The PDK used here is IHP SG13G2 with a modified .lib file: the timing, capacitance and power values were changed, while the .lef, .gds and wire RC files are unchanged. All results below are for the modified .lib, and differ from what the original PDK gives.

**src/rtl/hamming_pkg.sv**
```systemverilog
// hamming_pkg
//   Shared definitions for the (8,4) extended Hamming SECDED codec.
//   Codeword layout, bit7..bit0: {p_all, d3, d2, d1, p4, d0, p2, p1}.
//   Contents:
//     CODE_W / DATA_W  codeword and data widths
//     P1..PALL         codeword bit index of each field
//     err_kind_t       classification of a received codeword
package hamming_pkg;

  localparam int CODE_W = 8;
  localparam int DATA_W = 4;

  localparam int P1   = 0;
  localparam int P2   = 1;
  localparam int D0   = 2;
  localparam int P4   = 3;
  localparam int D1   = 4;
  localparam int D2   = 5;
  localparam int D3   = 6;
  localparam int PALL = 7;

  typedef enum logic [1:0] {
    CLEAN,
    SINGLE,
    DOUBLE
  } err_kind_t;

endpackage

```
**src/rtl/hamming_syndrome.sv**
```systemverilog
// hamming_syndrome
//   Purely combinational syndrome and overall-parity generator for an
//   (8,4) extended Hamming codeword. Shared with the encoder self-check.
//   Ports:
//     cw   in   8  codeword {p_all,d3,d2,d1,p4,d0,p2,p1}
//     syn  out  3  Hamming syndrome; nonzero value n points at cw[n-1]
//     par  out  1  XOR of all eight bits; 0 for even parity
module hamming_syndrome
  import hamming_pkg::*;
(
  input  logic [CODE_W-1:0] cw,
  output logic [2:0]        syn,
  output logic              par
);

  // Each syndrome bit re-checks one parity group, so the syndrome value
  // equals the 1-based Hamming position of a single flipped bit.
  always_comb begin
    syn[0] = cw[P1] ^ cw[D0] ^ cw[D1] ^ cw[D3];
    syn[1] = cw[P2] ^ cw[D0] ^ cw[D2] ^ cw[D3];
    syn[2] = cw[P4] ^ cw[D1] ^ cw[D2] ^ cw[D3];
  end

  assign par = ^cw;

endmodule

```
**src/rtl/hamming_decoder.sv**
```systemverilog
// hamming_decoder
//   Two-stage pipelined SECDED decoder for (8,4) extended Hamming codewords
//   with valid/ready handshakes on both sides and saturating error counters.
//   Ports:
//     clk, rst             clock; synchronous active-high reset
//     in_valid/in_ready    input handshake; code_in is the codeword
//     out_valid/out_ready  output handshake
//     data_out             corrected data {d3,d2,d1,d0}
//     single_err           one bit was corrected (p_all included)
//     double_err           uncorrectable error; data_out is the raw data
//     err_pos              index of the corrected bit, else 0
//     clr_cnt              synchronous clear of both counters
//     corr_cnt/uncorr_cnt  transferred single/double error counts
module hamming_decoder
  import hamming_pkg::*;
#(
  parameter int CNT_W = 8
) (
  input  logic              clk,
  input  logic              rst,
  input  logic              in_valid,
  output logic              in_ready,
  input  logic [CODE_W-1:0] code_in,
  output logic              out_valid,
  input  logic              out_ready,
  output logic [DATA_W-1:0] data_out,
  output logic              single_err,
  output logic              double_err,
  output logic [2:0]        err_pos,
  input  logic              clr_cnt,
  output logic [CNT_W-1:0]  corr_cnt,
  output logic [CNT_W-1:0]  uncorr_cnt
);

  logic              s1_valid;
  logic [CODE_W-1:0] s1_code;
  logic              s2_adv;
  logic [2:0]        syn;
  logic              par;
  err_kind_t         kind;
  logic              fix;
  logic [2:0]        pos_c;
  logic [DATA_W-1:0] data_c;
  logic              xfer;

  // out_valid doubles as the stage-2 valid bit. in_ready depends
  // combinationally on out_ready because there is no skid buffer.
  assign s2_adv   = !out_valid || out_ready;
  assign in_ready = !s1_valid || s2_adv;
  assign xfer     = out_valid && out_ready;

  hamming_syndrome u_syndrome (
    .cw  (s1_code),
    .syn (syn),
    .par (par)
  );

  // Odd parity means an odd number of flips, taken to be one. A zero
  // syndrome with odd parity isolates the flip to p_all itself, which
  // leaves the data untouched. Even parity with a nonzero syndrome is a
  // double error and the data is passed through uncorrected.
  always_comb begin
    kind  = CLEAN;
    fix   = 1'b0;
    pos_c = 3'd0;
    if (par) begin
      kind = SINGLE;
      if (syn == 3'd0) begin
        pos_c = 3'(PALL);
      end else begin
        fix   = 1'b1;
        pos_c = syn - 3'd1;
      end
    end else if (syn != 3'd0) begin
      kind = DOUBLE;
    end
    data_c = {s1_code[D3] ^ (fix && (syn == 3'(D3 + 1))),
              s1_code[D2] ^ (fix && (syn == 3'(D2 + 1))),
              s1_code[D1] ^ (fix && (syn == 3'(D1 + 1))),
              s1_code[D0] ^ (fix && (syn == 3'(D0 + 1)))};
  end

  always_ff @(posedge clk) begin
    if (rst) begin
      s1_valid <= 1'b0;
      s1_code  <= '0;
    end else if (in_ready) begin
      s1_valid <= in_valid;
      if (in_valid) begin
        s1_code <= code_in;
      end
    end
  end

  // Result registers only load when a real word moves in, so they stay
  // frozen while a result waits for out_ready.
  always_ff @(posedge clk) begin
    if (rst) begin
      out_valid  <= 1'b0;
      data_out   <= '0;
      single_err <= 1'b0;
      double_err <= 1'b0;
      err_pos    <= 3'd0;
    end else if (s2_adv) begin
      out_valid <= s1_valid;
      if (s1_valid) begin
        data_out   <= data_c;
        single_err <= (kind == SINGLE);
        double_err <= (kind == DOUBLE);
        err_pos    <= pos_c;
      end
    end
  end

  // Counters only see transferred results; clear beats a same-cycle
  // increment and the count sticks at all-ones.
  always_ff @(posedge clk) begin
    if (rst || clr_cnt) begin
      corr_cnt   <= '0;
      uncorr_cnt <= '0;
    end else if (xfer) begin
      if (single_err && (corr_cnt != '1)) begin
        corr_cnt <= corr_cnt + CNT_W'(1);
      end
      if (double_err && (uncorr_cnt != '1)) begin
        uncorr_cnt <= uncorr_cnt + CNT_W'(1);
      end
    end
  end

endmodule
```
**config.mk**
```make
export PLATFORM = ihp-sg13g2
export DESIGN_NAME = hamming_decoder
export DESIGN_NICKNAME = d
export VERILOG_FILES = /design/src/rtl/hamming_pkg.sv /design/src/rtl/hamming_syndrome.sv /design/src/rtl/hamming_decoder.sv
export SDC_FILE = /design/constraint.sdc
export NUM_CORES = 1
export LEC_CHECK = 0
export ABC_AREA = 0
export BUFFER_PORTS_ARGS = -buffer_cell sg13g2_buf_2
export CAP_MARGIN = 0
export CORE_AREA = 35 35 147 106
export DETAILED_ROUTE_END_ITERATION = 8
export DIE_AREA = 0 0 182 141
export GPL_ROUTABILITY_DRIVEN = 0
export LIB_FILES = /design/modified/sg13g2_stdcell_typ_1p20V_25C.lib
export PLACE_DENSITY_LB_ADDON = 0.25
export SYNTH_ARGS = -nofsm -noshare
export SYNTH_HDL_FRONTEND = slang
export SYNTH_SLANG_ARGS = --single-unit
export TNS_END_PERCENT = 10
```
**constraint.sdc**
```tcl
create_clock -name clk -period 2.7 [get_ports clk]
set_clock_uncertainty 0.2 [all_clocks]
set_input_delay 0.405 -clock clk [delete_from_list [all_inputs] [get_ports clk]]
set_output_delay 0.405 -clock clk [all_outputs]
set_load 0.05 [all_outputs]
```
**ihp-sg13g2_excerpts/config.mk**
```make
# Excerpt of ihp-sg13g2/config.mk
# A value set with ?= is a default, which the design's own settings replace.
export DONT_USE_CELLS += \
sg13g2_lgcp_1 \
sg13g2_sighold \
sg13g2_slgcp_1 \
sg13g2_dfrbp_2
export IO_PLACER_V ?= Metal2
export IO_PLACER_H ?= Metal3
export MIN_ROUTING_LAYER    ?= Metal2
export MAX_ROUTING_LAYER    ?= Metal5
```
**ihp-sg13g2_excerpts/tech.lef**
```lef
# Excerpt of ihp-sg13g2/lef/sg13g2_tech.lef
LAYER Metal2
  TYPE ROUTING ;
  DIRECTION VERTICAL ;
  PITCH 0.48 ;
  WIDTH 0.20 ;
END Metal2
LAYER Metal3
  TYPE ROUTING ;
  DIRECTION HORIZONTAL ;
  PITCH 0.42 ;
  WIDTH 0.20 ;
END Metal3
LAYER Metal4
  TYPE ROUTING ;
  DIRECTION VERTICAL ;
  PITCH 0.48 ;
  WIDTH 0.20 ;
END Metal4
LAYER Metal5
  TYPE ROUTING ;
  DIRECTION HORIZONTAL ;
  PITCH 0.42 ;
  WIDTH 0.20 ;
END Metal5
# Excerpt of ihp-sg13g2/lef/sg13g2_stdcell.lef
SITE CoreSite
  CLASS CORE ;
  SIZE 0.48 BY 3.78 ;
END CoreSite
```
**ihp-sg13g2_excerpts/setRC.tcl**
```tcl
# Excerpt of ihp-sg13g2/setRC.tcl
# Resistance in kohm and capacitance in pF, per um of wire. Final timing uses extracted values instead.
set_layer_rc -layer Metal2 -resistance 2.53519E-03 -capacitance 1.69121E-04
set_layer_rc -layer Metal3 -resistance 1.54329E-03 -capacitance 1.82832E-04
set_layer_rc -layer Metal4 -resistance 6.31424E-04 -capacitance 1.66454E-04
set_layer_rc -layer Metal5 -resistance 6.84051E-04 -capacitance 8.57431E-05
set_wire_rc -signal -resistance 2.07259E-03 -capacitance 1.73072E-04
set_wire_rc -clock -resistance 2.48603E-03 -capacitance 1.44812E-04
```
**ihp-sg13g2_excerpts/modified/cells.lib**
```liberty
/* modified .lib (not the original values) */
/* Excerpt of the modified library that the flow read. It holds, for a selection of cell families,
   the type with the most total area after synthesis of the first run. It also covers part of the
   worst setup path after synthesis of the first run. Some of that path's arcs have their delay
   table, with only the index points near the path's slews and loads. Of an arc's conditions, only
   those that set its delay on the path are kept. The other tables are samples, cut to their first
   index points. Everything else is left out. */
/* /design/modified/sg13g2_stdcell_typ_1p20V_25C.lib (modified) */
library (sg13g2_stdcell_typ_1p20V_25C) {
  delay_model : table_lookup;
  capacitive_load_unit (1,pf);
  leakage_power_unit : "1pW";
  time_unit : "1ns";
  voltage_unit : "1V";
  nom_voltage : 1.2;
  power_lut_template (POWER_7x7ds1) {
    variable_1 : input_transition_time;
    variable_2 : total_output_net_capacitance;
  }
  lu_table_template (TIMING_DELAY_7x7ds1) {
    variable_1 : input_net_transition;
    variable_2 : total_output_net_capacitance;
  }
  power_lut_template (passive_POWER_7x1ds1) {
    variable_1 : input_transition_time;
  }
  cell (sg13g2_a21oi_1) {
    area : 9.072;
    cell_leakage_power : 106.464;
    pin (Y) {
      direction : "output";
      function : "!((A1*A2)+B1)";
      timing () {
        related_pin : "A1";
        timing_sense : negative_unate;
        timing_type : combinational;
        cell_rise (TIMING_DELAY_7x7ds1) {
          index_1 ("0.0186, 0.0966, 0.174");
          index_2 ("0.001, 0.0234, 0.039");
          values ( \
            "0.0576995, 0.219805, 0.330545", \
            "0.0893568, 0.259729, 0.370991", \
            "0.106686, 0.293296, 0.405974" \
          );
        }
      }
      internal_power () {
        related_pin : "B1";
        rise_power (POWER_7x7ds1) {
          index_1 ("0.0186, 0.0966");
          index_2 ("0.001, 0.0234, 0.039");
          values ( \
            "0.00235911, 0.00282981, 0.00278639", \
            "0.00229658, 0.00256801, 0.00261854" \
          );
        }
      }
    }
    pin (A1) {
      direction : "input";
      capacitance : 0.00268239;
      rise_capacitance : 0.00265747;
      fall_capacitance : 0.00270731;
    }
    pin (A2) {
      direction : "input";
      capacitance : 0.00271405;
      rise_capacitance : 0.00275528;
      fall_capacitance : 0.00267281;
    }
    pin (B1) {
      direction : "input";
      capacitance : 0.00256168;
      rise_capacitance : 0.00262443;
      fall_capacitance : 0.00249893;
    }
  }
  cell (sg13g2_and4_1) {
    area : 14.5152;
    cell_leakage_power : 88.1072;
    pin (X) {
      direction : "output";
      function : "(A*B*C*D)";
      timing () {
        related_pin : "A";
        timing_sense : positive_unate;
        timing_type : combinational;
        cell_rise (TIMING_DELAY_7x7ds1) {
          index_1 ("0.0186, 0.0966, 0.174");
          index_2 ("0.001, 0.0234, 0.039");
          values ( \
            "0.160434, 0.277276, 0.341527", \
            "0.202843, 0.320652, 0.384789", \
            "0.237479, 0.356582, 0.421146" \
          );
        }
      }
    }
    pin (A) {
      direction : "input";
      capacitance : 0.00170623;
      rise_capacitance : 0.00169661;
      fall_capacitance : 0.00171586;
    }
    pin (B) {
      direction : "input";
      capacitance : 0.00179697;
      rise_capacitance : 0.00182179;
      fall_capacitance : 0.00177214;
    }
    pin (C) {
      direction : "input";
      capacitance : 0.00179366;
      rise_capacitance : 0.00182518;
      fall_capacitance : 0.00176214;
    }
    pin (D) {
      direction : "input";
      capacitance : 0.00179939;
      rise_capacitance : 0.00183771;
      fall_capacitance : 0.00176106;
    }
  }
  cell (sg13g2_buf_1) {
    area : 7.2576;
    cell_leakage_power : 86.0473;
    pin (X) {
      direction : "output";
      function : "A";
      timing () {
        related_pin : "A";
        timing_sense : positive_unate;
        timing_type : combinational;
        cell_rise (TIMING_DELAY_7x7ds1) {
          index_1 ("0.0186, 0.0966");
          index_2 ("0.001, 0.0234, 0.039");
          values ( \
            "0.0521859, 0.121081, 0.166836", \
            "0.087123, 0.156689, 0.202519" \
          );
        }
      }
    }
    pin (A) {
      direction : "input";
      capacitance : 0.00183335;
      rise_capacitance : 0.00185711;
      fall_capacitance : 0.00180958;
    }
  }
  cell (sg13g2_dfrbpq_1) {
    area : 48.9888;
    cell_leakage_power : 459.464;
    pin (Q) {
      direction : "output";
      function : "IQ";
      timing () {
        related_pin : "CLK";
        timing_sense : non_unate;
        timing_type : rising_edge;
        cell_rise (TIMING_DELAY_7x7ds1) {
          index_1 ("0.0186, 0.0966");
          index_2 ("0.039, 0.0648");
          values ( \
            "0.262223, 0.333375", \
            "0.300103, 0.3709" \
          );
        }
      }
    }
    pin (CLK) {
      direction : "input";
      capacitance : 0.00202187;
      rise_capacitance : 0.00216763;
      fall_capacitance : 0.00185181;
      internal_power () {
        rise_power (passive_POWER_7x1ds1) {
          index_1 ("0.0186, 0.0966");
          values ( \
            "0.00905838, 0.00874161" \
          );
        }
      }
    }
    pin (D) {
      direction : "input";
      capacitance : 0.00103632;
      rise_capacitance : 0.00102896;
      fall_capacitance : 0.0010437;
    }
    pin (RESET_B) {
      direction : "input";
      capacitance : 0.00371326;
      rise_capacitance : 0.00372051;
      fall_capacitance : 0.00370722;
    }
    ff (IQ,IQN) {
      clear : "RESET_B'";
      clocked_on : "CLK";
      next_state : "D";
    }
  }
  cell (sg13g2_inv_1) {
    area : 5.4432;
    cell_leakage_power : 61.1131;
    pin (Y) {
      direction : "output";
      function : "!(A)";
      timing () {
        related_pin : "A";
        timing_sense : negative_unate;
        timing_type : combinational;
        cell_rise (TIMING_DELAY_7x7ds1) {
          index_1 ("0.0186, 0.0966, 0.174");
          index_2 ("0.001, 0.0234, 0.039");
          values ( \
            "0.0195365, 0.0806521, 0.12173", \
            "0.0378417, 0.12101, 0.163725", \
            "0.0469863, 0.152978, 0.200675" \
          );
        }
      }
    }
    pin (A) {
      direction : "input";
      capacitance : 0.00275275;
      rise_capacitance : 0.00280243;
      fall_capacitance : 0.00270308;
    }
  }
  cell (sg13g2_mux2_1) {
    area : 18.144;
    cell_leakage_power : 184.754;
    pin (X) {
      direction : "output";
      function : "(!S*A0)+(S*A1)";
      timing () {
        related_pin : "A0";
        timing_sense : positive_unate;
        timing_type : combinational;
        cell_rise (TIMING_DELAY_7x7ds1) {
          index_1 ("0.0186, 0.0966");
          index_2 ("0.001, 0.0234");
          values ( \
            "0.0886492, 0.167891", \
            "0.128499, 0.208114" \
          );
        }
      }
    }
    pin (A0) {
      direction : "input";
      capacitance : 0.00250249;
      rise_capacitance : 0.00254071;
      fall_capacitance : 0.00246427;
    }
    pin (A1) {
      direction : "input";
      capacitance : 0.00259615;
      rise_capacitance : 0.00263421;
      fall_capacitance : 0.00255809;
    }
    pin (S) {
      direction : "input";
      capacitance : 0.00454528;
      rise_capacitance : 0.00458693;
      fall_capacitance : 0.00450363;
    }
  }
  cell (sg13g2_nand2_1) {
    area : 7.2576;
    cell_leakage_power : 73.9335;
    pin (Y) {
      direction : "output";
      function : "!(A*B)";
    }
    pin (A) {
      direction : "input";
      capacitance : 0.00210673;
      rise_capacitance : 0.00213718;
      fall_capacitance : 0.00207628;
    }
    pin (B) {
      direction : "input";
      capacitance : 0.00217403;
      rise_capacitance : 0.0022601;
      fall_capacitance : 0.00208795;
    }
  }
  cell (sg13g2_nand3_1) {
    area : 9.072;
    pin (Y) {
      direction : "output";
      function : "!(A*B*C)";
      timing () {
        related_pin : "B";
        timing_sense : negative_unate;
        timing_type : combinational;
        cell_fall (TIMING_DELAY_7x7ds1) {
          index_1 ("0.174, 0.3294");
          index_2 ("0.001, 0.0234");
          values ( \
            "0.155263, 0.409924", \
            "0.192463, 0.496728" \
          );
        }
      }
    }
    pin (A) {
      direction : "input";
      capacitance : 0.00210223;
      rise_capacitance : 0.00212849;
      fall_capacitance : 0.00207597;
    }
    pin (B) {
      direction : "input";
      capacitance : 0.00219693;
      rise_capacitance : 0.00227388;
      fall_capacitance : 0.00211997;
    }
    pin (C) {
      direction : "input";
      capacitance : 0.00217479;
      rise_capacitance : 0.00226318;
      fall_capacitance : 0.00208641;
    }
  }
  cell (sg13g2_nand4_1) {
    area : 10.8864;
    pin (Y) {
      direction : "output";
      function : "!(A*B*C*D)";
      timing () {
        related_pin : "C";
        timing_sense : negative_unate;
        timing_type : combinational;
        cell_fall (TIMING_DELAY_7x7ds1) {
          index_1 ("0.0966, 0.174, 0.3294");
          index_2 ("0.001, 0.0234");
          values ( \
            "0.168792, 0.462234", \
            "0.197648, 0.504204", \
            "0.240272, 0.579586" \
          );
        }
      }
    }
    pin (A) {
      direction : "input";
      capacitance : 0.00209585;
      rise_capacitance : 0.0021188;
      fall_capacitance : 0.00207289;
    }
    pin (B) {
      direction : "input";
      capacitance : 0.00219755;
      rise_capacitance : 0.0022681;
      fall_capacitance : 0.00212699;
    }
    pin (C) {
      direction : "input";
      capacitance : 0.00221122;
      rise_capacitance : 0.00229105;
      fall_capacitance : 0.0021314;
    }
    pin (D) {
      direction : "input";
      capacitance : 0.00218952;
      rise_capacitance : 0.00227853;
      fall_capacitance : 0.00210052;
    }
  }
  cell (sg13g2_nor2_1) {
    area : 7.2576;
    cell_leakage_power : 95.362;
    pin (Y) {
      direction : "output";
      function : "!(A+B)";
      timing () {
        related_pin : "B";
        timing_sense : negative_unate;
        timing_type : combinational;
        cell_fall (TIMING_DELAY_7x7ds1) {
          index_1 ("0.0966, 0.174");
          index_2 ("0.001, 0.0234");
          values ( \
            "0.0682505, 0.189254", \
            "0.0861789, 0.243568" \
          );
        }
      }
    }
    pin (A) {
      direction : "input";
      capacitance : 0.00279743;
      rise_capacitance : 0.00277121;
      fall_capacitance : 0.00282365;
    }
    pin (B) {
      direction : "input";
      capacitance : 0.00268554;
      rise_capacitance : 0.00275335;
      fall_capacitance : 0.00261771;
    }
  }
  cell (sg13g2_nor3_2) {
    area : 16.3296;
    pin (Y) {
      direction : "output";
      function : "!(A+B+C)";
      timing () {
        related_pin : "C";
        timing_sense : negative_unate;
        timing_type : combinational;
        cell_rise (TIMING_DELAY_7x7ds1) {
          index_1 ("0.174, 0.3294");
          index_2 ("0.001, 0.0468");
          values ( \
            "0.13239, 0.495248", \
            "0.163353, 0.589037" \
          );
        }
      }
    }
    pin (A) {
      direction : "input";
      capacitance : 0.00529891;
      rise_capacitance : 0.0052384;
      fall_capacitance : 0.00535943;
    }
    pin (B) {
      direction : "input";
      capacitance : 0.00529166;
      rise_capacitance : 0.00529014;
      fall_capacitance : 0.00529316;
    }
    pin (C) {
      direction : "input";
      capacitance : 0.0051261;
      rise_capacitance : 0.0052837;
      fall_capacitance : 0.0049685;
    }
  }
  cell (sg13g2_o21ai_1) {
    area : 9.072;
    cell_leakage_power : 112.71;
    pin (Y) {
      direction : "output";
      function : "!((A1+A2)*B1)";
      timing () {
        related_pin : "B1";
        timing_sense : negative_unate;
        timing_type : combinational;
        when : "(!A1 * A2)";
        cell_rise (TIMING_DELAY_7x7ds1) {
          index_1 ("0.0966, 0.174, 0.3294");
          index_2 ("0.001, 0.0234, 0.039");
          values ( \
            "0.0744881, 0.219411, 0.299015", \
            "0.0931433, 0.27334, 0.359464", \
            "0.119583, 0.359948, 0.464779" \
          );
        }
      }
    }
    pin (A1) {
      direction : "input";
      capacitance : 0.00320297;
      rise_capacitance : 0.00329097;
      fall_capacitance : 0.00311497;
    }
    pin (A2) {
      direction : "input";
      capacitance : 0.00317357;
      rise_capacitance : 0.00335116;
      fall_capacitance : 0.00299598;
    }
    pin (B1) {
      direction : "input";
      capacitance : 0.00304915;
      rise_capacitance : 0.00313464;
      fall_capacitance : 0.00296366;
    }
  }
  cell (sg13g2_or2_1) {
    area : 9.072;
    cell_leakage_power : 86.1713;
    pin (X) {
      direction : "output";
      function : "(A+B)";
      timing () {
        related_pin : "A";
        timing_sense : positive_unate;
        timing_type : combinational;
        cell_rise (TIMING_DELAY_7x7ds1) {
          index_1 ("0.0186, 0.0966, 0.174");
          index_2 ("0.001, 0.0234");
          values ( \
            "0.0687674, 0.149256", \
            "0.114107, 0.195234", \
            "0.143346, 0.225534" \
          );
        }
      }
    }
    pin (A) {
      direction : "input";
      capacitance : 0.00246875;
      rise_capacitance : 0.0024593;
      fall_capacitance : 0.00247819;
    }
    pin (B) {
      direction : "input";
      capacitance : 0.00229712;
      rise_capacitance : 0.00234896;
      fall_capacitance : 0.00224527;
    }
  }
  cell (sg13g2_tiehi) {
    area : 7.2576;
    cell_leakage_power : 56.3241;
    pin (L_HI) {
      direction : "output";
      function : "1";
    }
  }
  cell (sg13g2_xnor2_1) {
    area : 14.5152;
    cell_leakage_power : 227.877;
    pin (Y) {
      direction : "output";
      function : "!(A^B)";
      timing () {
        related_pin : "A";
        timing_sense : non_unate;
        timing_type : combinational;
        cell_rise (TIMING_DELAY_7x7ds1) {
          index_1 ("0.0186, 0.0966, 0.174");
          index_2 ("0.001, 0.0234, 0.039");
          values ( \
            "0.0456927, 0.156589, 0.232131", \
            "0.0688278, 0.18361, 0.259458", \
            "0.0831996, 0.206948, 0.283452" \
          );
        }
      }
      internal_power () {
        related_pin : "B";
        rise_power (POWER_7x7ds1) {
          index_1 ("0.0186, 0.0966");
          index_2 ("0.001, 0.0234");
          values ( \
            "0.00676146, 0.00673336", \
            "0.00647485, 0.00660885" \
          );
        }
      }
    }
    pin (A) {
      direction : "input";
      capacitance : 0.00410391;
      rise_capacitance : 0.00412814;
      fall_capacitance : 0.00407968;
    }
    pin (B) {
      direction : "input";
      capacitance : 0.00371447;
      rise_capacitance : 0.00373002;
      fall_capacitance : 0.00369892;
    }
  }
}
```
(results with the modified .lib)
# Use of the excerpt's cells after synthesis of the first run

Cells by type:

| cell type       | count | area (µm²) |
|---|---|---|
| dfrbpq_1        | 35    | 1714.6 |
| xnor2_1         | 20    | 290.3 |
| a21oi_1         | 21    | 190.5 |
| nand2_1         | 19    | 137.9 |
| nor2_1          | 18    | 130.6 |
| nand3_1         | 14    | 127.0 |
| o21ai_1         | 9     | 81.6 |
| and4_1          | 5     | 72.6 |
| inv_1           | 10    | 54.4 |
| buf_1           | 7     | 50.8 |
| nand4_1         | 4     | 43.5 |
| or2_1           | 3     | 27.2 |
| mux2_1          | 1     | 18.1 |
| nor3_2          | 1     | 16.3 |
| tiehi           | 1     | 7.3 |
| other types (9) | 31    | 346.6 |
| all cells       | 199   | 3309.5 |

# Cell delays on the worst setup path before layout of the first run

No wires, ideal clock.

Kind: register -> register
Clock arrival at the launching flip-flop: 0.0000 ns

Arcs:

| cell type | arc      | edge in and out | slew at the input (ns) | fanout | load (pF) | arc delay (ns) | output arrival (ns) |
|---|---|---|---|---|---|---|---|
| dfrbpq_1  | CLK to Q | rise to rise    | 0.0000                 | 6      | 0.0616    | 0.3155         | 0.3155 |
| nand4_1   | C to Y   | rise to fall    | 0.2535                 | 3      | 0.0107    | 0.3595         | 0.6749 |
| nor3_2    | C to Y   | fall to rise    | 0.2921                 | 5      | 0.0125    | 0.2588         | 0.9338 |
| nand3_1   | B to Y   | rise to fall    | 0.2370                 | 1      | 0.0030    | 0.1944         | 1.1282 |
| o21ai_1   | B1 to Y  | fall to rise    | 0.1438                 | 1      | 0.0028    | 0.0989         | 1.2271 |
| nor2_1    | B to Y   | rise to fall    | 0.1225                 | 1      | 0.0010    | 0.0745         | 1.3016 |

Data arrival time: 1.3016 ns
Data required time: 2.3734 ns
Setup slack: 1.0718 ns

(results with the modified .lib)
==> results of run 1 <==
## state kept, by name (all words and copies together) (netlist names)
| name | flops |
|---|---|
| corr_cnt | 8 |
| s1_code | 8 |
| uncorr_cnt | 8 |
| data_out | 4 |
| err_pos | 3 |
| double_err | 1 |
| out_valid | 1 |
| s1_valid | 1 |
| single_err | 1 |
## worst paths after layout
path | start | to
max | out_ready | in_ready
max reg2reg | corr_cnt[2]$_SDFFE_PP0P_ | corr_cnt[5]$_SDFFE_PP0P_
min reg2reg | s1_valid$_SDFFE_PP0P_ | out_valid$_SDFFE_PP0P_
min | s1_valid$_SDFFE_PP0P_ | out_valid$_SDFFE_PP0P_
## stage by stage
step                total power (W)  hold WS [ns]
floorplan                  0.000687        0.0888
global placement           0.000719         0.107
detailed placement         0.000721         0.113
CTS                        0.000998         0.124
global route                0.00103         0.140
finish                     0.000988         0.120
## final cells by class
class	instances	area share [%]
Sequential cell	35	42.0
Clock buffer	14	4.31
Tie cell	35	6.22
Multi-Input combinational cell	146	36.3
Inverter	10	1.33
Timing Repair Buffer	46	9.90
## metal layers
metal / track usage, % / vias to the layer above
Metal1: - / 838
Metal2: 7.54 / 617
Metal3: 6.18 / 2
Metal4: 0 / 0
Metal5: 0 / -
## tightest hold or removal path: cells and delay by family, from the launching register on
family	cells	cell delay [ns]
DFF	1	0.18
buffers and inverters	1	0.04
AOI/OAI and AO/OA	1	0.06
## placed cells by master (no fill, tap or decap), types with 4 or more instances in the layout
cell,synthesis,layout
nand3_1,14,14
nor2_1,18,18
nand2_1,19,19
nor3_1,10,10
tiehi,1,35
buf_2,0,44
o21ai_1,9,9
inv_1,10,10
and4_1,5,5
buf_4,0,9
buf_1,7,7
xnor2_1,20,20
nand4_1,4,4
xor2_1,7,7
a21oi_1,21,21
dfrbpq_1,35,35
## cell families (layout without fill, tap and decap cells)
group	count (synthesis)	after routing	share of synthesized area [%]
AND/OR/NAND/NOR	87	87	23.8
flip-flops	35	35	51.8
AO/OA/AOI/OAI	31	31	8.61
XOR/XNOR	27	27	11.8
buffers and inverters	17	70	3.18
other	1	35	0.219
multiplexers	1	1	0.548
## where the power goes
part	switching [W]	internal, W	total (W)
Clock	0.000102	0.000171	0.000273
Combinational	0.0000697	0.0000423	0.000112
Sequential	0.00000852	0.000594	0.000602
Total	0.000181	0.000807	0.000988
==> flow_summary_export.csv, run 1 <==
group,metric,value,unit
run_status,status,"finished, final reports clean",
drt,drtIter0Drc,46,
timing,setup_viol,0,
timing,drv_fanout,0,
place,post-place-ws,0.941,ns
logic_synthesis,yosys.area.top_type,"dfrbpq_1",
worst_setup_path,worst_setup_path_start_kind,"input pin",
timing,slew_headroom,88.2,%
clock_tree,root_buffer,"buf_4",
global_route,antenna_found_initial,0,
drt,post-route-drc-count,0,
floorplanning,initial_core_util,43.5,%
worst_setup_path,end_kind,"output pin",
global_route,track_usage,3.40,%
timing,rsz0062_at_grt,"false",
drt,wl_per_cell,22.1,microns
logic_synthesis,synth.area.top_cells,"dfrbpq_1, xnor2_1, a21oi_1",
logic_synthesis,avgSynthCellArea,16.6,sq um
drt,top_layer_used,"Metal4",
logic_synthesis,yosysUniqueCellTypes,24,
cells_and_area,stdcell_area,4090,sq um
logic_synthesis,synth_top_area_share,51.8,%
clock_tree,cts_tree,"done",
drt,totalWireLength,6330,microns
power,power_density,242,nW/um^2
logic_synthesis,synthCells,199,
floorplanning,taps,0,
worst_setup_path,crit_top_cell,"buf_2",
floorplanning,coreArea,7610,sq um
drt,wl_metal4,2,microns
logic_synthesis,syn_area,3310,sq um
drt,via_count,1457,
timing,finalMaxSlewViolations,0,
power,leakagePower,221,nW
cells_and_area,nNetsFinal,296,
worst_setup_path,regToRegSetupSlack,1.08,ns
timing,setup_ws,1.00,ns
worst_setup_path,critical_path.top_delay_family,"simple AND/OR/NAND/NOR gates",
logic_synthesis,yosysMostFrequentCell,"dfrbpq_1",
place,hpwl,5200,microns
clock_tree,ctsResizeCount,0,
timing,timing.fmax,588,MHz
timing,tightest_slew,0.296,ns
power,irDropWorstVdd,3.68,mV
logic_synthesis,synth_common_cells,"dfrbpq_1, a21oi_1, xnor2_1",
drt,wl_metal3,3070,microns
clock_tree,clock_latency,0.22,ns
cells_and_area,instances_no_fill,286,
clock_tree,cts_max_level,3,
drt,antenna_left,0,
worst_setup_path,cp_slowest_stage_delay,0.24,ns
timing,period_needed,1.70,ns
timing,hold_violations,0,
worst_setup_path,r2r_cells,5,
cells_and_area,diodes,0,
floorplanning,io_pins,40,
place,place_area,3910,sq um
worst_setup_path,cp.arrival,1.09,ns
place,dp.cells,272,
drt,viasPerCell,5.09,
worst_setup_path,crit_chain,"buf_2, nand2b_1, or2_1, buf_2",
clock_tree,cts_buffers,9,
global_route,grt_pass1_wl,9670,microns
floorplanning,fp-row-count,18,
timing,final.setup.tns,0,ns
logic_synthesis,ys_warn_count,1,
worst_setup_path,required,2.10,ns
cells_and_area,fillerInstances,453,
timing,post-route-period-util,63.0,%
worst_setup_path,critPathMaxFanout,6,
floorplanning,die_height,141,microns
drt,firstDrtPassIters,2,
cells_and_area,final_util,53.7,%
global_route,grt_pass1_vias,1591,
floorplanning,die_area,25700,sq um
logic_synthesis,synth-seq-cells,35,
place,io_buffer_count,39,
cells_and_area,syn2layout_area_growth,23.5,%
worst_hold_path,holdPathStages,2,
worst_setup_path,crit_cells,4,
global_route,gr-total-overflow,0,
clock_tree,cts.sinks,35,
logic_synthesis,yosysSeqAreaShare,51.8,%
cells_and_area,drive_gt1_share,18.9,%
clock_tree,clk_path_buf_depth,2,
floorplanning,fp.dieW,182,microns
clock_tree,postCtsHoldBufs,0,
clock_tree,cts_setup_buffers,0,
worst_setup_path,slowest_stage,"or2_1",
cells_and_area,seqCellArea,1710,sq um
worst_setup_path,crit_buf_inv,2,
cells_and_area,multiInputGateArea,1480,sq um
drt,wl_metal2,3260,microns
global_route,grt_start_max_net_pins,9,
clock_tree,cts.clk_slew.worst_paths,0.04,ns
worst_setup_path,worstSetupPathType,"in -> out",
flow_run,drv_cap,0,
logic_synthesis,ys.flop_type,"dfrbpq_1",
worst_hold_path,min_path_type,"reg -> reg",
(Power assumes the default switching activity.)
==> run 2, diff against run 1 <==
==> constraint.sdc (replaced) <==
create_clock -name clk -period 1.5 [get_ports clk]
set_clock_uncertainty 0.2 [all_clocks]
set_input_delay 0.225 -clock clk [delete_from_list [all_inputs] [get_ports clk]]
set_output_delay 0.225 -clock clk [all_outputs]
set_load 0.05 [all_outputs]
(results with the modified .lib)
==> run 2 against run 1 <==
Critical path depth is the same. Sequential share of layout area shrank 1.7 points. Setup slack lost 0.96 ns. Global-route usage grew 0.27 points. First-iteration DRC count shrank 2.2%. Combinational power grew 89%. Clock-buffer cell count grew 2. Routed wire length grew 7.5%. Via count grew 7.3%. Flip-flop and latch count is the same. Core utilization grew 2.6 points. Critical endpoint unchanged. Largest cell class unchanged.
==> flow_summary_export.csv, run 2 (synthesis gave the netlist of run 1 again) <==
group,metric,value,unit
run_status,status,"finished, final reports clean",
power,p_clk_share,28.5,%
worst_hold_path,min_path_type,"in -> reg",
power,power_frac_comb,11.7,%
worst_setup_path,worstSetupStartpoint,"out_valid$_SDFFE_PP0P_",
clock_tree,clk_path_buf_depth,2,
floorplanning,io_pins,40,
floorplanning,fp-row-count,18,
power,switching_share,18.7,%
worst_hold_path,min_from,"code_in[7]",
clock_tree,root_buffer,"buf_4",
floorplanning,die_area,25700,sq um
global_route,grt_pass1_vias,1688,
cells_and_area,final_util,56.3,%
drt,totalWireLength,6810,microns
clock_tree,cts.clk_slew.worst_paths,0.04,ns
place,dp.cells,290,
clock_tree,cts_max_level,3,
drt,firstDrtPassIters,7,
worst_setup_path,slowest_stage,"dfrbpq_1",
worst_setup_path,end_kind,"output pin",
timing,tightest_slew,0.264,ns
clock_tree,postCtsHoldBufs,0,
cells_and_area,top_regs,"corr_cnt: 8 flops, s1_code: 8 flops, uncorr_cnt: 8 flops",
clock_tree,clock_latency,0.22,ns
power,power_switching,0.000338,W
drt,viasPerCell,5.08,
cells_and_area,layout.cells.most_common_list,"buf_2, tiehi, dfrbpq_1, buf_1, a21oi_1",
cells_and_area,drive_gt1_share,21.8,%
worst_setup_path,crit_chain,"nand2b_1, or2_1, buf_1, buf_4",
timing,rsz0062_at_grt,"true",
floorplanning,fp.dieW,182,microns
flow_run,drv_cap,0,
timing,drv_fanout,0,
worst_setup_path,cp_slowest_stage_delay,0.22,ns
timing,period_needed,1.46,ns
drt,via_count,1564,
worst_setup_path,required,1.07,ns
worst_setup_path,critPathMaxFanout,6,
cells_and_area,mostFrequentLayoutCell,"buf_2",
worst_setup_path,worstSetupPathType,"reg -> out",
cells_and_area,syn2layout_area_growth,29.5,%
worst_setup_path,r2r-start,"s1_code[5]$_SDFFE_PP0P_",
drt,wl_metal4,30,microns
drt,wl_metal2,3670,microns
place,place_area,4060,sq um
place,io_buffer_count,39,
cells_and_area,nNetsFinal,316,
global_route,gr-total-overflow,0,
drt,drtIter0Drc,45,
timing,hold_violations,0,
power,power_density,423,nW/um^2
place,hpwl,5450,microns
cells_and_area,diodes,0,
worst_setup_path,regToRegSetupSlack,0.08,ns
power,leakagePower,210,nW
power,seqPwrFrac,59.8,%
power,irDropWorstVdd,3.31,mV
timing,post-route-period-util,97.3,%
cells_and_area,stdcell_area,4290,sq um
global_route,grt_pass1_wl,10700,microns
cells_and_area,instances_no_fill,308,
floorplanning,initial_core_util,43.5,%
drt,wl_metal3,3110,microns
worst_setup_path,cp.arrival,1.03,ns
drt,antenna_left,0,
clock_tree,cts.sinks,35,
clock_tree,cts_buffers,9,
worst_setup_path,worst_setup_path_start_kind,"flip-flop",
power,power,0.00181,W
global_route,antenna_found_initial,0,
floorplanning,taps,0,
global_route,track_usage,3.67,%
floorplanning,die_height,141,microns
floorplanning,coreArea,7610,sq um
drt,post-route-drc-count,0,
timing,finalMaxSlewViolations,0,
timing,setup_viol,0,
clock_tree,cts_tree,"done",
timing,timing.fmax,686,MHz
timing,slew_headroom,89.5,%
global_route,grt_start_max_net_pins,9,
drt,wl_per_cell,22.1,microns
power,p_int,0.00147,W
==> run 2: cell count changes in the layout (fill, tap and decap cells not counted) <==
cell	previous run	this run
buf_4	9	10
nor3_1	10	8
buf_2	44	47
dfrbpq_2	0	7
dfrbpq_1	35	28
buf_1	7	25
nor3_2	1	3
==> run 2: worst paths after layout <==
| path | to | cells after the start |
|---|---|---|
| worst min register to register | corr_cnt[7]$_SDFFE_PP0P_ | 2 |
| worst min-delay path | s1_code[7]$_SDFFE_PP0P_ | 3 |
| worst max-delay path | in_ready | 4 |
| worst max register to register | double_err$_SDFFE_PP0P_ | 5 |
==> run 2: final cells by class <==
cell class / count / area (sq um)
Fill cell: 457 / 3320
Timing Repair Buffer: 66 / 562
Inverter: 10 / 54.4
Tie cell: 35 / 254
Multi-Input combinational cell: 146 / 1500
Sequential cell: 35 / 1730
Clock buffer: 16 / 191
==> run 2: through the flow <==
| stage | setup TNS (ns) | setup WS (ns) | hold WS, ns |
|---|---|---|---|
| CTS | 0 | 0.00684 | 0.00185 |
| global route | -0.219 | -0.0841 | 0.0102 |
| global placement | 0 | 0.0138 | 0.111 |
| floorplan | -0.0722 | -0.0335 | 0.0888 |
| detailed placement | -0.105 | -0.0683 | 0.110 |
| finish | 0 | 0.0412 | 0.0122 |
==> run 2: critical path: cells and delay by family (launching register included) <==
| family | cells | cell delay [ns] |
|---|---|---|
| AND/OR/NAND/NOR | 2 | 0.32 |
| buffers and inverters | 2 | 0.27 |
| flip-flops | 1 | 0.22 |
==> run 2: timing repair <==
item	CTS	global route
endpoints found under the hold margin	0	0
resized for setup	2	2
endpoints found under the setup margin	2	12
pin swaps	1	4
setup buffers	1	1
==> run 2: per-layer routing <==
layer | vias up | global-route usage (%) | share of wire [%]
Metal2 | 669 | 8.61 | 54
Metal4 | 0 | 0 | 0.44
Metal5 | - | 0 | 0
Metal3 | 10 | 6.31 | 46
Metal1 | 885 | - | -
==> run 2: power by group through the flow <==
| stage | Sequential, W | Combinational (W) | Clock (W) |
|---|---|---|---|
| floorplan | 0.00113 | 0.000111 | 0 |
| global placement | 0.00110 | 0.000204 | 0 |
| detailed placement | 0.00110 | 0.000209 | 0 |
| CTS | 0.00108 | 0.000211 | 0.000534 |
| global route | 0.00109 | 0.000237 | 0.000573 |
| finish | 0.00108 | 0.000212 | 0.000517 |
==> run 3, diff against run 2 <==
--- a/config.mk
+++ b/config.mk
@@ -8,9 +8,9 @@
 export ABC_AREA = 0
 export BUFFER_PORTS_ARGS = -buffer_cell sg13g2_buf_2
 export CAP_MARGIN = 0
-export CORE_AREA = 35 35 147 106
+export CORE_AREA = 35 35 136 114
 export DETAILED_ROUTE_END_ITERATION = 8
-export DIE_AREA = 0 0 182 141
+export DIE_AREA = 0 0 171 149
 export GPL_ROUTABILITY_DRIVEN = 0
 export LIB_FILES = /design/modified/sg13g2_stdcell_typ_1p20V_25C.lib
 export PLACE_DENSITY_LB_ADDON = 0.25
(results with the modified .lib)
==> run 3 against run 2 <==
Flip-flop and latch count stayed put. Largest power group unchanged. Via count fell by 0.83%. Critical path depth increased by 2. Largest cell class unchanged. Critical path type is now reg -> reg. Cell area grew 0.25%.
==> flow_summary_export.csv, run 3 (synthesis gave the netlist of run 1 again) <==
group,metric,value,unit
run_status,status,"finished, final reports clean",
place,io_buffer_count,39,
place,post-place-ws,-0.0323,ns
floorplanning,io_pins,40,
drt,wl_metal3,2840,microns
timing,timing.fmax,709,MHz
cells_and_area,nNetsFinal,312,
clock_tree,cts_max_level,3,
timing,period_needed,1.41,ns
timing,rsz0062_at_grt,"true",
drt,totalWireLength,6540,microns
drt,post-route-drc-count,0,
floorplanning,coreArea,7620,sq um
cells_and_area,diodes,0,
floorplanning,initial_core_util,43.4,%
drt,via_count,1551,
cells_and_area,drive_gt1_share,22.0,%
clock_tree,clk_path_buf_depth,2,
place,dp.cells,281,
power,leakagePower,215,nW
worst_hold_path,holdPathStages,3,
worst_setup_path,required,1.39,ns
global_route,antenna_found_initial,0,
global_route,track_usage,3.61,%
power,power,0.00181,W
cells_and_area,syn2layout_area_growth,29.8,%
worst_setup_path,worstSetupStartpoint,"uncorr_cnt[2]$_SDFFE_PP0P_",
place,place_area,3990,sq um
floorplanning,fp.dieW,171,microns
clock_tree,cts.sinks,35,
floorplanning,taps,0,
flow_run,drv_cap,0,
timing,setup_viol,0,
worst_setup_path,r2r-start,"uncorr_cnt[2]$_SDFFE_PP0P_",
floorplanning,die_height,149,microns
worst_setup_path,worst_setup_path_start_kind,"flip-flop",
place,hpwl,5170,microns
cells_and_area,top_regs,"corr_cnt: 8 flops, s1_code: 8 flops, uncorr_cnt: 8 flops",
drt,wl_per_cell,21.5,microns
drt,firstDrtPassIters,4,
timing,finalMaxSlewViolations,0,
clock_tree,cts_buffers,9,
floorplanning,die_area,25500,sq um
drt,wl_metal2,3670,microns
worst_setup_path,cp.arrival,1.31,ns
worst_setup_path,r2r_cells,6,
worst_setup_path,critPathMaxFanout,5,
cells_and_area,layout.cells.most_common_list,"buf_2, tiehi, dfrbpq_1, a21oi_1",
floorplanning,fp-row-count,20,
power,power_density,422,nW/um^2
clock_tree,clock_latency,0.23,ns
clock_tree,root_buffer,"buf_4",
timing,post-route-period-util,94.1,%
global_route,grt_pass1_vias,1608,
timing,slew_headroom,90.3,%
cells_and_area,stdcell_area,4300,sq um
drt,antenna_left,0,
timing,setup_ws,0.0889,ns
cells_and_area,final_util,56.4,%
worst_setup_path,worstSetupPathType,"reg -> reg",
worst_hold_path,min_from,"code_in[0]",
global_route,gr-total-overflow,0,
clock_tree,cts.clk_slew.worst_paths,0.04,ns
global_route,grt_pass1_wl,10100,microns
timing,drv_fanout,0,
drt,drtIter0Drc,96,
global_route,grt_start_max_net_pins,9,
power,irDropWorstVdd,4.28,mV
timing,tightest_slew,0.243,ns
worst_hold_path,min_path_type,"in -> reg",
cells_and_area,mostFrequentLayoutCell,"buf_2",
timing,hold_violations,0,
cells_and_area,instances_no_fill,304,
worst_setup_path,end_kind,"flip-flop",
drt,viasPerCell,5.10,
clock_tree,cts_tree,"done",
drt,wl_metal4,40,microns
run 3: worst paths after layout:
path / slack, ns / end
worst min register to register: 0.12 / err_pos[0]$_SDFFE_PP0P_
worst max register to register: 0.09 / uncorr_cnt[6]$_SDFFE_PP0P_
worst min-delay path: 0.01 / s1_code[0]$_SDFFE_PP0P_
worst max-delay path: 0.09 / uncorr_cnt[6]$_SDFFE_PP0P_
run 3: power by group:
group / internal (W) / total, W / switching, W
combinational: 0.0000845 / 0.000213 / 0.000128
sequential: 0.00107 / 0.00108 / 0.0000148
clock: 0.000324 / 0.000518 / 0.000194
run 3: critical path: stages (launching register included):
cell	delay, ns
dfrbpq_1	0.21
nand4_1	0.17
buf_1	0.13
nor3_2	0.18
nand2_1	0.17
nor2_1	0.13
nor3_1	0.09
run 3: what timing repair did:
item / in CTS / in global routing
setup buffers: 0 / 4
hold buffers: 3 / 0
resized for setup: 0 / 5
hold endpoints to repair: 4 / 0
setup endpoints to repair: 0 / 9
run 3: through the flow:
stage | TNS [ns] | hold slack, ns
2_1_floorplan | -0.0722 | 0.0888
5_1_grt | -0.0271 | 0.00913
3_3_place_gp | -0.0425 | 0.108
6_report | 0 | 0.0138
4_1_cts | 0 | 0.00732
3_5_place_dp | -0.0526 | 0.114
run 3: layout make-up:
type                    count  area (sq um)
tie cells                  35           254
inverters                  10          54.4
flip-flops and latches     35          1730
repair buffers             62           557
fillers                   433          3320
clock buffers              16           191
multi-input cells         146          1510
run 3: metal layers:
layer	global-route usage, %	part of all wire [%]
Metal5	0	0
Metal4	0	0.61
Metal3	5.64	43
Metal2	9.18	56
